The PDK used here is IHP SG13G2 with a modified .lib file: the timing, capacitance and power values were changed, while the .lef, .gds and wire RC files are unchanged. All results below are for the modified .lib, and differ from what the original PDK gives.

[config.mk]
export PLATFORM = ihp-sg13g2
export DESIGN_NAME = serial_adder
export DESIGN_NICKNAME = d
export VERILOG_FILES = /design/src/rtl/serial_adder.sv
export SDC_FILE = /design/constraint.sdc
export NUM_CORES = 1
export LEC_CHECK = 0
export BUFFER_PORTS_ARGS = -buffer_cell sg13g2_buf_4
export CAP_MARGIN = 15
export CORE_ASPECT_RATIO = 1.1
export CORE_MARGIN = 20
export CORE_UTILIZATION = 25
export DETAILED_ROUTE_END_ITERATION = 7
export GPL_ROUTABILITY_DRIVEN = 0
export HOLD_SLACK_MARGIN = 0.08
export LIB_FILES = /design/modified/sg13g2_stdcell_typ_1p20V_25C.lib
export PLACE_DENSITY_LB_ADDON = 0.08
export SLEW_MARGIN = 5
export SYNTH_ARGS = -nofsm -noshare
export SYNTH_HDL_FRONTEND = slang
export SYNTH_SLANG_ARGS = --single-unit
[constraint.sdc]
create_clock -name clk -period 1 [get_ports clk]
set_input_delay 0.3 -clock clk [delete_from_list [all_inputs] [get_ports clk]]
set_output_delay 0.3 -clock clk [all_outputs]
set_load 0.01 [all_outputs]
[src/rtl/serial_adder.sv]
// Bit-serial adder: adds two WIDTH-bit operands one bit pair per cycle,
// LSB first, and presents the registered sum and carry after WIDTH cycles.
module serial_adder #(
  parameter int WIDTH = 16
) (
  input  logic             clk,
  input  logic             rst_n,
  input  logic             start,
  input  logic [WIDTH-1:0] a,
  input  logic [WIDTH-1:0] b,
  output logic             busy,
  output logic             done,
  output logic [WIDTH-1:0] sum,
  output logic             carry_out
);

  localparam int CW = $clog2(WIDTH);

  typedef enum logic [1:0] {
    IDLE = 2'd0,
    RUN  = 2'd1,
    DONE = 2'd2
  } state_t;

  state_t           state;
  state_t           state_nxt;
  logic [WIDTH-1:0] a_sr;
  logic [WIDTH-1:0] b_sr;
  logic [WIDTH-1:0] res_sr;
  logic [WIDTH-1:0] res_nxt;
  logic             c;
  logic [CW-1:0]    cnt;
  logic             last;
  logic [1:0]       fa;

  // One-bit full adder; returns {carry, sum_bit}.
  function automatic logic [1:0] full_add(input logic x, input logic y, input logic ci);
    return {(x & y) | (ci & (x ^ y)), x ^ y ^ ci};
  endfunction

  assign fa      = full_add(a_sr[0], b_sr[0], c);
  assign res_nxt = {fa[0], res_sr[WIDTH-1:1]};
  // The final bit pair is processed while the counter reads WIDTH-1.
  assign last    = (cnt == CW'(WIDTH - 1));

  // State register.
  always_ff @(posedge clk or negedge rst_n) begin
    if (!rst_n) begin
      state <= IDLE;
    end else begin
      state <= state_nxt;
    end
  end

  // Next-state logic and status outputs decoded from the current state.
  always_comb begin
    state_nxt = state;
    busy      = 1'b0;
    done      = 1'b0;
    case (state)
      IDLE: begin
        if (start) begin
          state_nxt = RUN;
        end
      end
      RUN: begin
        busy = 1'b1;
        if (last) begin
          state_nxt = DONE;
        end
      end
      DONE: begin
        done      = 1'b1;
        state_nxt = IDLE;
      end
      default: begin
        state_nxt = IDLE;
      end
    endcase
  end

  // Operand capture, serial add, and result load on the final RUN cycle.
  always_ff @(posedge clk or negedge rst_n) begin
    if (!rst_n) begin
      a_sr      <= '0;
      b_sr      <= '0;
      res_sr    <= '0;
      c         <= 1'b0;
      cnt       <= '0;
      sum       <= '0;
      carry_out <= 1'b0;
    end else begin
      case (state)
        IDLE: begin
          if (start) begin
            a_sr <= a;
            b_sr <= b;
            c    <= 1'b0;
            cnt  <= '0;
          end
        end
        RUN: begin
          a_sr   <= a_sr >> 1;
          b_sr   <= b_sr >> 1;
          res_sr <= res_nxt;
          c      <= fa[1];
          cnt    <= cnt + 1'b1;
          if (last) begin
            sum       <= res_nxt;
            carry_out <= fa[1];
          end
        end
        default: begin
        end
      endcase
    end
  end

endmodule

[ihp-sg13g2_excerpts/config.mk]
# From ihp-sg13g2/config.mk (excerpt)
# The design's config.mk overrides what is set with ?=.
export DONT_USE_CELLS += \
sg13g2_lgcp_1 \
sg13g2_sighold \
sg13g2_slgcp_1 \
sg13g2_dfrbp_2
export CORE_MARGIN ?= 17.5
export PLACE_DENSITY ?= 0.65
export MIN_ROUTING_LAYER    ?= Metal2
export MAX_ROUTING_LAYER    ?= Metal5
[ihp-sg13g2_excerpts/tech.lef]
# From ihp-sg13g2/lef/sg13g2_tech.lef (excerpt)
LAYER Metal1
  TYPE ROUTING ;
  DIRECTION HORIZONTAL ;
  PITCH 0.42 ;
  WIDTH 0.16 ;
END Metal1
LAYER Metal2
  TYPE ROUTING ;
  DIRECTION VERTICAL ;
  PITCH 0.48 ;
  WIDTH 0.20 ;
END Metal2
LAYER Metal3
  TYPE ROUTING ;
  DIRECTION HORIZONTAL ;
  PITCH 0.42 ;
  WIDTH 0.20 ;
END Metal3
LAYER Metal4
  TYPE ROUTING ;
  DIRECTION VERTICAL ;
  PITCH 0.48 ;
  WIDTH 0.20 ;
END Metal4
LAYER Metal5
  TYPE ROUTING ;
  DIRECTION HORIZONTAL ;
  PITCH 0.42 ;
  WIDTH 0.20 ;
END Metal5
# From ihp-sg13g2/lef/sg13g2_stdcell.lef (excerpt)
SITE CoreSite
  CLASS CORE ;
  SIZE 0.48 BY 3.78 ;
END CoreSite
[ihp-sg13g2_excerpts/setRC.tcl]
# From ihp-sg13g2/setRC.tcl (excerpt)
# Resistance in kohm and capacitance in pF, per um of wire. Final timing uses extracted values instead.
set_layer_rc -layer Metal2 -resistance 2.53519E-03 -capacitance 1.69121E-04
set_layer_rc -layer Metal3 -resistance 1.54329E-03 -capacitance 1.82832E-04
set_layer_rc -layer Metal4 -resistance 6.31424E-04 -capacitance 1.66454E-04
set_layer_rc -layer Metal5 -resistance 6.84051E-04 -capacitance 8.57431E-05
set_wire_rc -signal -resistance 2.07259E-03 -capacitance 1.73072E-04
set_wire_rc -clock -resistance 2.48603E-03 -capacitance 1.44812E-04
[ihp-sg13g2_excerpts/modified/cells.lib]
/* modified .lib: these are not the original PDK's values */
/* An excerpt, not the whole library; the values are the modified ones that the flow read. It holds,
   for a selection of cell families, the type with the most total area after synthesis of the first
   run. It also covers part of the worst setup path after synthesis of the first run. Delay tables
   are given for some arcs of that path, cut to the rows and columns near its slews and loads. Of an
   arc's conditions, only those that set its delay on the path are kept. The other tables are
   samples, cut to their first index points. Everything else is left out. */
/* /design/modified/sg13g2_stdcell_typ_1p20V_25C.lib (modified) */
library (sg13g2_stdcell_typ_1p20V_25C) {
  delay_model : table_lookup;
  capacitive_load_unit (1,pf);
  leakage_power_unit : "1pW";
  time_unit : "1ns";
  voltage_unit : "1V";
  nom_voltage : 1.2;
  power_lut_template (POWER_7x7ds1) {
    variable_1 : input_transition_time;
    variable_2 : total_output_net_capacitance;
  }
  lu_table_template (TIMING_DELAY_7x7ds1) {
    variable_1 : input_net_transition;
    variable_2 : total_output_net_capacitance;
  }
  power_lut_template (passive_POWER_7x1ds1) {
    variable_1 : input_transition_time;
  }
  cell (sg13g2_a22oi_1) {
    area : 10.8486;
    cell_leakage_power : 86.0963;
    pin (Y) {
      direction : "output";
      function : "!((A1*A2)+(B1*B2))";
      timing () {
        related_pin : "A1";
        timing_sense : negative_unate;
        timing_type : combinational;
        cell_rise (TIMING_DELAY_7x7ds1) {
          index_1 ("0.0186, 0.0966");
          index_2 ("0.001, 0.0234, 0.039");
          values ( \
            "0.0486678, 0.166995, 0.248167", \
            "0.0738252, 0.19697, 0.278478" \
          );
        }
      }
    }
    pin (A1) {
      direction : "input";
      capacitance : 0.00363122;
    }
    pin (A2) {
      direction : "input";
      capacitance : 0.00362196;
    }
    pin (B1) {
      direction : "input";
      capacitance : 0.00355431;
    }
    pin (B2) {
      direction : "input";
      capacitance : 0.00352801;
    }
  }
  cell (sg13g2_and4_1) {
    area : 14.5152;
    cell_leakage_power : 112.413;
    pin (X) {
      direction : "output";
      function : "(A*B*C*D)";
      timing () {
        related_pin : "A";
        timing_sense : positive_unate;
        timing_type : combinational;
        cell_rise (TIMING_DELAY_7x7ds1) {
          index_1 ("0.0186, 0.0966, 0.174");
          index_2 ("0.001, 0.0234, 0.039");
          values ( \
            "0.0796481, 0.137655, 0.169553", \
            "0.100702, 0.159189, 0.19103", \
            "0.117897, 0.177026, 0.209079" \
          );
        }
      }
    }
    pin (A) {
      direction : "input";
      capacitance : 0.00260675;
    }
    pin (B) {
      direction : "input";
      capacitance : 0.00274537;
    }
    pin (C) {
      direction : "input";
      capacitance : 0.00274031;
    }
    pin (D) {
      direction : "input";
      capacitance : 0.00274907;
    }
  }
  cell (sg13g2_buf_16) {
    area : 45.36;
    cell_leakage_power : 900.504;
    pin (X) {
      direction : "output";
      function : "A";
      timing () {
        related_pin : "A";
        timing_sense : positive_unate;
        timing_type : combinational;
        cell_rise (TIMING_DELAY_7x7ds1) {
          index_1 ("0.0186, 0.0966");
          index_2 ("0.001, 0.3744");
          values ( \
            "0.0402981, 0.0935582", \
            "0.0673992, 0.121519" \
          );
        }
      }
      internal_power () {
        related_pin : "A";
        rise_power (POWER_7x7ds1) {
          index_1 ("0.0186, 0.0966, 0.174");
          index_2 ("0.001, 0.3744, 0.624");
          values ( \
            "0.0776423, 0.086403, 0.086987", \
            "0.0764214, 0.0825021, 0.0845202", \
            "0.0776651, 0.0811695, 0.0817736" \
          );
        }
      }
    }
    pin (A) {
      direction : "input";
      capacitance : 0.0172204;
    }
  }
  cell (sg13g2_buf_8) {
    area : 23.5872;
    pin (X) {
      direction : "output";
      function : "A";
      timing () {
        related_pin : "A";
        timing_sense : positive_unate;
        timing_type : combinational;
        cell_rise (TIMING_DELAY_7x7ds1) {
          index_1 ("0.0186, 0.0966");
          index_2 ("0.001, 0.1872");
          values ( \
            "0.0402267, 0.0926719", \
            "0.0674485, 0.12074" \
          );
        }
      }
    }
    pin (A) {
      direction : "input";
      capacitance : 0.00865144;
    }
  }
  cell (sg13g2_dfrbpq_1) {
    area : 48.9888;
    cell_leakage_power : 454.359;
    pin (Q) {
      direction : "output";
      function : "IQ";
      timing () {
        related_pin : "CLK";
        timing_sense : non_unate;
        timing_type : rising_edge;
        cell_rise (TIMING_DELAY_7x7ds1) {
          index_1 ("0.0186, 0.0966, 0.174");
          index_2 ("0.001, 0.0234, 0.039");
          values ( \
            "0.129739, 0.183891, 0.219844", \
            "0.160923, 0.215553, 0.251601", \
            "0.182228, 0.236757, 0.272797" \
          );
        }
      }
    }
    pin (CLK) {
      direction : "input";
      capacitance : 0.00224344;
      internal_power () {
        rise_power (passive_POWER_7x1ds1) {
          index_1 ("0.0186, 0.0966, 0.174");
          values ( \
            "0.0210994, 0.0203616, 0.020412" \
          );
        }
      }
    }
    pin (D) {
      direction : "input";
      capacitance : 0.00114989;
    }
    pin (RESET_B) {
      direction : "input";
      capacitance : 0.00412019;
    }
    ff (IQ,IQN) {
      clear : "RESET_B'";
      clocked_on : "CLK";
      next_state : "D";
    }
  }
  cell (sg13g2_inv_1) {
    area : 5.4432;
    cell_leakage_power : 38.432;
    pin (Y) {
      direction : "output";
      function : "!(A)";
      timing () {
        related_pin : "A";
        timing_sense : negative_unate;
        timing_type : combinational;
        cell_rise (TIMING_DELAY_7x7ds1) {
          index_1 ("0.0186, 0.0966, 0.174");
          index_2 ("0.001, 0.0234, 0.039");
          values ( \
            "0.0180969, 0.0747093, 0.112761", \
            "0.0350534, 0.112094, 0.151661", \
            "0.0435242, 0.141706, 0.185889" \
          );
        }
      }
    }
    pin (A) {
      direction : "input";
      capacitance : 0.00220794;
    }
  }
  cell (sg13g2_mux2_1) {
    area : 18.144;
    cell_leakage_power : 157.657;
    pin (X) {
      direction : "output";
      function : "(!S*A0)+(S*A1)";
      timing () {
        related_pin : "S";
        timing_sense : negative_unate;
        timing_type : combinational;
        when : "(A0 * !A1)";
        cell_fall (TIMING_DELAY_7x7ds1) {
          index_1 ("0.0186, 0.0966");
          index_2 ("0.001, 0.0234");
          values ( \
            "0.134449, 0.198543", \
            "0.166832, 0.230857" \
          );
        }
      }
      internal_power () {
        related_pin : "S";
        rise_power (POWER_7x7ds1) {
          index_1 ("0.0186, 0.0966, 0.174");
          index_2 ("0.001, 0.0234");
          values ( \
            "0.00971214, 0.0101194", \
            "0.00961441, 0.010001", \
            "0.00958103, 0.00989186" \
          );
        }
      }
    }
    pin (A0) {
      direction : "input";
      capacitance : 0.00250249;
    }
    pin (A1) {
      direction : "input";
      capacitance : 0.00259615;
    }
    pin (S) {
      direction : "input";
      capacitance : 0.00454528;
    }
  }
  cell (sg13g2_nand2_1) {
    area : 7.2576;
    cell_leakage_power : 64.184;
    pin (Y) {
      direction : "output";
      function : "!(A*B)";
      timing () {
        related_pin : "A";
        timing_sense : negative_unate;
        timing_type : combinational;
        cell_rise (TIMING_DELAY_7x7ds1) {
          index_1 ("0.0186, 0.0966");
          index_2 ("0.001, 0.0234, 0.039");
          values ( \
            "0.0172657, 0.0660138, 0.098873", \
            "0.0332163, 0.0984299, 0.132461" \
          );
        }
      }
    }
    pin (A) {
      direction : "input";
      capacitance : 0.00279935;
    }
    pin (B) {
      direction : "input";
      capacitance : 0.00288878;
    }
  }
  cell (sg13g2_nor2_2) {
    area : 10.8864;
    pin (Y) {
      direction : "output";
      function : "!(A+B)";
      timing () {
        related_pin : "B";
        timing_sense : negative_unate;
        timing_type : combinational;
        cell_rise (TIMING_DELAY_7x7ds1) {
          index_1 ("0.0186, 0.0966");
          index_2 ("0.001, 0.0234, 0.039");
          values ( \
            "0.0326139, 0.104283, 0.152224", \
            "0.0541641, 0.139904, 0.188921" \
          );
        }
      }
    }
    pin (A) {
      direction : "input";
      capacitance : 0.00557119;
    }
    pin (B) {
      direction : "input";
      capacitance : 0.00538015;
    }
  }
  cell (sg13g2_nor2b_1) {
    area : 9.072;
    cell_leakage_power : 109.417;
    pin (Y) {
      direction : "output";
      function : "!(A+!B_N)";
    }
    pin (A) {
      direction : "input";
      capacitance : 0.00280654;
    }
    pin (B_N) {
      direction : "input";
      capacitance : 0.00217529;
    }
  }
  cell (sg13g2_o21ai_1) {
    area : 9.072;
    cell_leakage_power : 74.7176;
    pin (Y) {
      direction : "output";
      function : "!((A1+A2)*B1)";
      timing () {
        related_pin : "A1";
        timing_sense : negative_unate;
        timing_type : combinational;
        cell_rise (TIMING_DELAY_7x7ds1) {
          index_1 ("0.0186, 0.0966");
          index_2 ("0.001, 0.0234, 0.039");
          values ( \
            "0.0835519, 0.279534, 0.41373", \
            "0.119185, 0.32004, 0.45459" \
          );
        }
      }
    }
    pin (A1) {
      direction : "input";
      capacitance : 0.00387728;
    }
    pin (A2) {
      direction : "input";
      capacitance : 0.00384169;
    }
    pin (B1) {
      direction : "input";
      capacitance : 0.00369107;
    }
  }
  cell (sg13g2_or2_1) {
    area : 9.072;
    cell_leakage_power : 94.2139;
    pin (X) {
      direction : "output";
      function : "(A+B)";
      timing () {
        related_pin : "B";
        timing_sense : positive_unate;
        timing_type : combinational;
        cell_rise (TIMING_DELAY_7x7ds1) {
          index_1 ("0.0186, 0.0966");
          index_2 ("0.001, 0.0234");
          values ( \
            "0.0652384, 0.14727", \
            "0.107956, 0.190859" \
          );
        }
      }
    }
    pin (A) {
      direction : "input";
      capacitance : 0.00288844;
    }
    pin (B) {
      direction : "input";
      capacitance : 0.00268763;
    }
  }
  cell (sg13g2_xnor2_1) {
    area : 14.5152;
    cell_leakage_power : 153.866;
    pin (Y) {
      direction : "output";
      function : "!(A^B)";
      timing () {
        related_pin : "A";
        timing_sense : non_unate;
        timing_type : combinational;
        cell_rise (TIMING_DELAY_7x7ds1) {
          index_1 ("0.0186, 0.0966, 0.174");
          index_2 ("0.001, 0.0234");
          values ( \
            "0.0397092, 0.136083", \
            "0.0598146, 0.159566", \
            "0.0723045, 0.179848" \
          );
        }
      }
    }
    pin (A) {
      direction : "input";
      capacitance : 0.00494718;
    }
    pin (B) {
      direction : "input";
      capacitance : 0.00447771;
    }
  }
}
# results with the modified .lib
# Cells and area after synthesis of the first run, for the excerpt's cell types
synth_cell_usage:
  columns: ["cell_type", "n", "total_area_um2"]
  rows:
  - ["dfrbpq_1", 71, 3478.2]
  - ["mux2_1", 95, 1723.7]
  - ["buf_16", 3, 136.1]
  - ["o21ai_1", 8, 72.6]
  - ["buf_8", 3, 70.8]
  - ["xnor2_1", 2, 29.0]
  - ["inv_1", 4, 21.8]
  - ["nand2_1", 3, 21.8]
  - ["a22oi_1", 2, 21.7]
  - ["nor2b_1", 2, 18.1]
  - ["or2_1", 2, 18.1]
  - ["and4_1", 1, 14.5]
  - ["nor2_2", 1, 10.9]
  - ["types not in the excerpt (9)", 17, 192.3]
  - ["total", 214, 5829.6]

# Cell delays on the worst setup path before layout of the first run
# No wires, ideal clock.
synth_path_start:
  kind: "input to register"
  input_arrival_ns: 0.3000
synth_path_arcs:
  columns: ["cell_type", "arc", "edges", "input_slew_ns", "load_cap_pF", "arc_delay_ns"]
  rows:
  - ["nor2_2", "B -> Y", "fall -> rise", 0.0000, 0.0149, 0.0699]
  - ["or2_1", "B -> X", "rise -> rise", 0.0862, 0.0088, 0.1310]
  - ["buf_8", "A -> X", "rise -> rise", 0.0594, 0.0663, 0.0730]
  - ["buf_16", "A -> X", "rise -> rise", 0.0341, 0.0459, 0.0521]
  - ["mux2_1", "S -> X", "rise -> fall", 0.0187, 0.0012, 0.1350]
synth_path_end:
  t_arrival_ns: 0.7610
  required_time_ns: 0.8994
  path_slack_ns: 0.1383

# results with the modified .lib
==> out/metrics.cfg, run 1 <==
[status]
status = finished, violations left
failed_checks = max-fanout violations

[floorplan]
taps = 0
core_area_um2 = 22500
dieArea_um2 = 37100
placementRows = 41
die_w_um = 186
io_pins = 54
start_util = 0.259
die_height_um = 200

[timing]
fin_crit_ps = 918
drv_fanout = 1
skew_ps = 12.0
hold_viol = 0
fin_crit_sh = 0.918
rsz0062_at_grt = no
slew_viol_final = 0
worst_pin_slew_ps = 146
max_freq_mhz = 1090
holdWs_ps = 251
fin_tns_setup_ps = 0
setup_viol = 0
max-slew-margin-rel = 0.942

[logic_synthesis]
synthTopCellsByCount = mux2_1 (95), dfrbpq_1 (71), o21ai_1 (8)
avgSynthCellArea_um2 = 27.2
syn-instance-count = 214
syn-num-nets = 249
seq_area_frac_synth = 0.597
yosys.area.top_type = dfrbpq_1
synth_top_area_frac = 0.597
synth_most_common_cell = mux2_1
synth_cell_types = 22
synth-seq-cells = 71
syn_area_um2 = 5830
synth_area_leaders = dfrbpq_1 (60%), mux2_1 (30%), buf_16 (2.3%)
ys_warn_count = 1
synthFlopType = dfrbpq_1

[min_path]
min_path_type = reg -> reg

[critical_path]
path_class = reg -> out
critPathArrivalTime_ps = 620
start_kind = flop
required_ps = 700
worstSetupEndpointType = output port
cp_max_fo = 4

[global_route]
grt-ovfl-total = 0
track_usage = 0.0381
antenna_found_initial = 0
grt_pass1_vias = 2154
grt_max_degree = 17
grt_first_pass_wirelength_um = 15000

[placement]
place_hpwl_um = 7350
portBuffers = 53
dp.cells = 290

[layout]
multi_input_area_um2 = 2040
n_fill_cell = 1416
syn2layout_area_growth_pct = 28.1
diodes = 0
final-instance-count-excl-fill = 316
nNetsFinal = 344
final-seq-area_um2 = 3480
layout-drive-gt1-share = 0.285

[detailed_routing]
via_per_inst = 5.78
ant_nets = 0
drt_wl_total_um = 9640
vias = 1825
drcViolationCount = 0
drt-pass1-iter-count = 3
wl_per_cell_um = 30.5
drt_iter0_markers = 37

[pwr]
p_seq_frac = 0.616
p_sw_frac = 0.131
power_w = 0.0186
pwr-share-clk = 0.190
vdd_drop_max_mv = 11.0
cellLeakagePower_nw = 904
p_int_w = 0.0162
power.density_nw_per_um2 = 2500
pwr-share-comb = 0.195
p_sw_w = 0.00245

[cts]
clk_latency_ps = 210
cts-root-buf = buf_8
htree_levels = 4
cts_tree = done
cts_sinks = 71
clockBufferDepth = 2
path_clk_slew_ps = 20
cts_hold_buf = 0
cts_made_buffers = 17

[flow_run]
drv_cap = 0

## layout make-up
| cell class | instances | share of cell area |
|---|---|---|
| Clock buffer | 26 | 0.109 |
| Inverter | 4 | 0.00292 |
| Timing Repair Buffer | 88 | 0.149 |
| Multi-Input combinational cell | 127 | 0.273 |
| Sequential cell | 71 | 0.466 |
## path summary, 6_finish.rpt
kind | start | to | slack (ps) | cells after the start
max reg2reg | cnt[1]$_DFFE_PN0P_ | sum[8]$_DFFE_PN0P_ | 180 | 4
min reg2reg | state[0]$_DFFE_PN0P_ | state[0]$_DFFE_PN0P_ | 250 | 1
max | state[0]$_DFFE_PN0P_ | done | 80 | 3
max in group asynchronous | rst_n | a_sr[9]$_DFFE_PN0P_ | 480 | 3
min | state[0]$_DFFE_PN0P_ | state[0]$_DFFE_PN0P_ | 250 | 1
min in group asynchronous | rst_n | cnt[3]$_DFFE_PN0P_ | 260 | 1
## power groups by stage
stage / registers, W / clock network, W / logic, W
4_1_cts: 0.0115 / 0.00363 / 0.00370
5_1_grt: 0.0116 / 0.00376 / 0.00397
2_1_floorplan: 0.0114 / 0 / 0.00293
3_5_place_dp: 0.0115 / 0 / 0.00371
3_3_place_gp: 0.0116 / 0 / 0.00370
6_report: 0.0115 / 0.00354 / 0.00363
## flip-flops by register name (all words and copies together) (netlist names)
| signal | cells |
|---|---|
| cnt | 4 |
| state | 2 |
| sum | 16 |
| b_sr | 16 |
| c | 1 |
| res_sr | 15 |
| a_sr | 16 |
| carry_out | 1 |
## kinds of logic (layout without fill, tap and decap cells)
logic type | Yosys count | count (layout) | share of synthesized area
muxes | 95 | 95 | 0.296
DFF | 71 | 71 | 0.597
and+or+nand+nor | 16 | 16 | 0.0246
buffers and inverters | 16 | 118 | 0.0542
AOI/OAI and AO/OA | 13 | 13 | 0.0215
xor gates and xnor gates | 3 | 3 | 0.00747
## per-layer routing
metal | part of all wire | vias to the layer above | track usage | routed length [um]
Metal3 | 0.51 | 6 | 0.0685 | 4950
Metal4 | 0.0020 | 0 | 0 | 19
Metal2 | 0.48 | 802 | 0.0856 | 4670
Metal5 | 0 | - | 0 | 0
Metal1 | - | 1017 | - | -
## per-stage QoR
step                      utilization  cell area, um2  setup slack [ps]
after floorplan                     -            5830               138
after global placement          0.295            6650              69.8
after detailed placement        0.295            6650              58.1
after CTS                       0.331            7460              35.1
after global routing            0.331            7470              17.0
final                           0.331            7470              82.3
## critical path, cell delays in order (launching register included)
cell and delay, ps:
dfrbpq_2 160, buf_1 80, nor2b_1 90, buf_4 80
## cell usage in the layout (no fill, tap or decap), types with 2 or more instances in the layout
master	Yosys	final
a21oi_1	2	2
buf_8	3	4
or2_1	2	2
dfrbpq_2	0	2
nor2b_1	2	2
nor2_1	2	2
inv_1	4	4
dfrbpq_1	71	69
buf_16	3	16
mux2_1	95	95
nand2b_1	2	2
nand2_1	3	3
buf_1	0	27
a22oi_1	2	2
buf_2	0	11
buf_4	6	56
xnor2_1	2	2
o21ai_1	8	8
## what timing repair did
action,CTS,global route
endpoints found under the setup margin,0,2
hold endpoints to repair,0,0
gates resized for setup,0,2
setup buffers,0,0
(Power assumes the default switching activity.)
==> run 2: changes to the inputs <==
clock period = 0.94 ns   (was 1 ns; I/O delays follow)
# results with the modified .lib
==> run 2 against run 1 <==
Net effect:
- the flow still finishes with violations (max-fanout violations)
- setup slack lost 33 ps
- first-iteration DRC count shrank 19%
- sequential share of layout area shrank 0.34 points
- clock power grew 7.3%
- final cell count shrank 0.32%
- largest cell class unchanged
==> out/metrics.cfg, run 2 (synthesis gave the netlist of run 1 again) <==
[timing]
skew_ps = 7.07
max-slew-margin-rel = 0.942
fin_crit_ps = 891
fin_tns_setup_ps = 0
drv_fanout = 1
setup_viol = 0
fin_crit_sh = 0.948
layout_setup_ws_ps = 49.1
slew_viol_final = 0
rsz0062_at_grt = no
worst_pin_slew_ps = 146
hold_viol = 0
max_freq_mhz = 1120

[layout]
largestRegisters = a_sr x16, b_sr x16, sum x16
n_fill_cell = 1416
layout-drive-gt1-share = 0.292
layout_commonest_cell = mux2_1
final-seq-area_um2 = 3480
layout_common_cells = mux2_1 (95), dfrbpq_1 (71), buf_4 (57)
nNetsFinal = 343
diodes = 0
multi_input_area_um2 = 2040
syn2layout_area_growth_pct = 28.9
final-instance-count-excl-fill = 315

[cts]
cts_hold_buf = 0
clk_latency_ps = 200
cts_tree = done
clockBufferDepth = 2
path_clk_slew_ps = 20
cts_sinks = 71
cts_made_buffers = 17
htree_levels = 4
cts-root-buf = buf_8

[floorplan]
die_height_um = 200
start_util = 0.259
die_w_um = 186
dieArea_um2 = 37100
placementRows = 41
io_pins = 54
core_area_um2 = 22500
taps = 0

[detailed_routing]
via_per_inst = 5.73
drt-pass1-iter-count = 4
drt_wl_total_um = 9810
wl_per_cell_um = 31.1
vias = 1805
drcViolationCount = 0
ant_nets = 0
drt_iter0_markers = 30

[placement]
portBuffers = 53
place_ws_ps = 48.3
place_hpwl_um = 7250
dp.cells = 288

[critical_path]
path_class = reg -> out
cp_max_fo = 8
worstSetupEndpointType = output port
start_kind = flop
required_ps = 660
critPathArrivalTime_ps = 610

[status]
status = finished, violations left
failed_checks = max-fanout violations

[global_route]
grt-ovfl-total = 0
grt_use_metal3 = 0.0683
grt_first_pass_wirelength_um = 15300
track_usage = 0.0387
grt_pass1_vias = 2222
use_metal4 = 0
grt_max_degree = 17
use_metal2 = 0.0885
grt.busiest_layer = Metal2
antenna_found_initial = 0

[flow_run]
drv_cap = 0

[min_path]
min_path_type = in -> async

[pwr]
cellLeakagePower_nw = 900
power.density_nw_per_um2 = 2660
vdd_drop_max_mv = 10.6

==> run 2: cell types whose count changed in the layout (fill, tap and decap cells not counted), moves of 2 or more <==
| cell | change |
|---|---|
| dfrbpq_1 | +2 |
| buf_8 | +3 |
| buf_1 | -4 |
| dfrbpq_2 | -2 |
==> run 2: final cells by class <==
type	instances	share of cell area
sequential	71	0.463
multi-input combinational	127	0.271
timing repair buffer	87	0.155
clock buffer	26	0.108
inverter	4	0.00290
==> run 2: timing repair <==
| action | 4_1_cts | 5_1_grt |
|---|---|---|
| setup buffers | 1 | 0 |
| endpoints found under the setup margin | 2 | 2 |
| pin swaps | 0 | 0 |
| resized for setup | 2 | 3 |
| hold endpoints to repair | 0 | 0 |
==> run 2: critical path: stages (launching register included) <==
cell and delay (ps):
dfrbpq_1 170, buf_8 70, nor2b_2 110, buf_4 80
==> run 2: metal layers <==
| metal | vias up | routed length (um) |
|---|---|---|
| Metal5 | - | 0 |
| Metal4 | 0 | 21 |
| Metal3 | 4 | 4870 |
| Metal2 | 787 | 4910 |
| Metal1 | 1014 | - |
==> run 2: where the power goes <==
group	total, W	switching [W]	internal (W)
logic	0.00399	0.00111	0.00288
clock network	0.00380	0.00101	0.00279
registers	0.0122	0.000530	0.0117
==> run 2: path summary, 6_finish.rpt <==
check	cells after the start	slack (ps)	start	to
setup / recovery	3	50	state[1]$_DFFE_PN0P_	done
hold / removal	1	240	rst_n	cnt[2]$_DFFE_PN0P_
setup reg to reg	6	70	state[1]$_DFFE_PN0P_	a_sr[2]$_DFFE_PN0P_
hold reg to reg	1	270	a_sr[9]$_DFFE_PN0P_	a_sr[9]$_DFFE_PN0P_
max in group asynchronous	3	460	rst_n	sum[11]$_DFFE_PN0P_
min in group clk	1	270	a_sr[9]$_DFFE_PN0P_	a_sr[9]$_DFFE_PN0P_
==> run 2: through the flow <==
step	utilization	total power [W]	area (um2)	hold WS, ps
floorplan	-	0.0153	5830	239
global placement	0.296	0.0163	6670	266
detailed placement	0.296	0.0163	6670	267
CTS	0.333	0.0202	7500	234
global route	0.333	0.0207	7520	231
finish	0.333	0.0200	7520	241
==> run 3: changes to the inputs <==
CAP_MARGIN = 20   (was 15)
PLACE_DENSITY = 0.5   (was default)
PLACE_DENSITY_LB_ADDON = default   (was 0.08)
# results with the modified .lib
==> run 3 against run 2 <==
Net effect:
- the flow still finishes with violations (max-fanout violations)
- flip-flop and latch count is the same
- clock power is essentially flat
- die area is the same
- hold slack lost 7.9 ps
- register-to-register slack is essentially flat
- setup slack gained 11 ps
- critical path depth grew 3
- combinational power grew 1%
- sequential power is essentially flat
- clock-buffer cell count is the same
- critical path type is now reg -> reg
- highest routed layer unchanged
==> out/metrics.cfg, run 3 (synthesis gave the netlist of run 1 again) <==
[status]
status = finished, violations left
failed_checks = max-fanout violations

[floorplan]
start_util = 0.259
die_w_um = 186
core_area_um2 = 22500
io_pins = 54
die_height_um = 200
placementRows = 41
taps = 0
dieArea_um2 = 37100

[pwr]
pwr-share-clk = 0.189
p_sw_w = 0.00262
power.density_nw_per_um2 = 2650
p_sw_frac = 0.131
pwr-share-comb = 0.202
power_w = 0.0200
cellLeakagePower_nw = 898
p_seq_frac = 0.609
p_int_w = 0.0174
vdd_drop_max_mv = 23.6

[layout]
layout_common_cells = mux2_1 (95), dfrbpq_1 (69), buf_4 (54)
largestRegisters = a_sr x16, b_sr x16, sum x16
syn2layout_area_growth_pct = 29.4
diodes = 0
nNetsFinal = 348
final-instance-count-excl-fill = 320
layout_commonest_cell = mux2_1
n_fill_cell = 1420
utilization = 0.335
final_area_um2 = 7550
layout-drive-gt1-share = 0.281

[critical_path]
reg2reg_depth = 6
worstSetupEndpointType = flop
rrSetupSlack_ps = 60
required_ps = 1040
r2r_start = state[1]$_DFFE_PN0P_
crit_start = state[1]$_DFFE_PN0P_
critPathArrivalTime_ps = 980
path_class = reg -> reg
start_kind = flop
cp_max_fo = 8

[timing]
skew_ps = 3.97
drv_fanout = 1
slew_viol_final = 0
setup_viol = 0
worst_pin_slew_ps = 160
hold_viol = 0
max_freq_mhz = 1140
fin_crit_ps = 880
max-slew-margin-rel = 0.936
layout_setup_ws_ps = 60.4
fin_crit_sh = 0.936

[detailed_routing]
drcViolationCount = 0
via_per_inst = 5.67
drt_wl_total_um = 9270
drt-pass1-iter-count = 4
drt_iter0_markers = 27
wl_per_cell_um = 29.0
vias = 1814
ant_nets = 0

[cts]
cts_tree = done
cts_sinks = 71
cts-root-buf = buf_8
cts_made_buffers = 17
cts_hold_buf = 0
clockBufferDepth = 2
clk_latency_ps = 200
path_clk_slew_ps = 20
htree_levels = 4

[placement]
dp.cells = 290
portBuffers = 53
dpl-instance-area_um2 = 6690
place_ws_ps = 13.7
place_hpwl_um = 7060

[global_route]
grt_pass1_vias = 2128
use_metal2 = 0.0801
grt_use_metal3 = 0.0662
grt-ovfl-total = 0
grt.busiest_layer = Metal2
use_metal4 = 0
grt_max_degree = 17
antenna_found_initial = 0
track_usage = 0.0363
grt_first_pass_wirelength_um = 14500

[min_path]
min_path_type = in -> async

[flow_run]
drv_cap = 0

==> run 3: cell types whose count changed in the layout (fill, tap and decap cells not counted) <==
cell and change:
dfrbpq_1 -2, buf_1 +9, buf_2 -2, buf_4 -3, dfrbpq_2 +2, buf_8 +1
==> run 3: cell type report <==
class                   count  area [um2]  area share
repair buffers             92        1190       0.157
inverters                   4        21.8     0.00289
clock buffers              26         815       0.108
multi-input cells         127        2040       0.270
flip-flops and latches     71        3480       0.461
==> run 3: timing repair <==
| action | in CTS | in global routing |
|---|---|---|
| gates cloned | 0 | 0 |
| setup endpoints to repair | 2 | 1 |
| resized for setup | 4 | 1 |
| setup buffers | 1 | 3 |
==> run 3: critical path: stages, from the launching register on <==
cell	delay, ps
dfrbpq_2	170
nand2b_1	60
buf_1	60
buf_8	60
buf_1	140
mux2_1	190
mux2_1	110
==> run 3: worst paths after layout <==
path | to
min in group clk | a_sr[15]$_DFFE_PN0P_
setup / recovery | a_sr[12]$_DFFE_PN0P_
hold / removal | a_sr[1]$_DFFE_PN0P_
hold reg to reg | a_sr[15]$_DFFE_PN0P_
setup reg to reg | a_sr[12]$_DFFE_PN0P_
max in group asynchronous | state[1]$_DFFE_PN0P_
==> run 3: routing by layer <==
metal	vias up	routed length (um)
Metal1	1030	-
Metal2	776	4590
Metal3	8	4660
Metal4	0	24
Metal5	-	0
==> run 3: power groups by stage <==
stage | clock (W) | sequential (W) | combinational, W
after global placement | 0 | 0.0123 | 0.00402
final | 0.00378 | 0.0122 | 0.00404
after floorplan | 0 | 0.0121 | 0.00311
after detailed placement | 0 | 0.0123 | 0.00406
after global routing | 0.00399 | 0.0123 | 0.00440
after CTS | 0.00385 | 0.0122 | 0.00408
==> run 3: stage by stage <==
step / hold WS, ps / TNS (ps)
2_1_floorplan: 239 / 0
3_3_place_gp: 262 / 0
3_5_place_dp: 264 / 0
4_1_cts: 232 / 0
5_1_grt: 216 / -4.59
6_report: 233 / 0
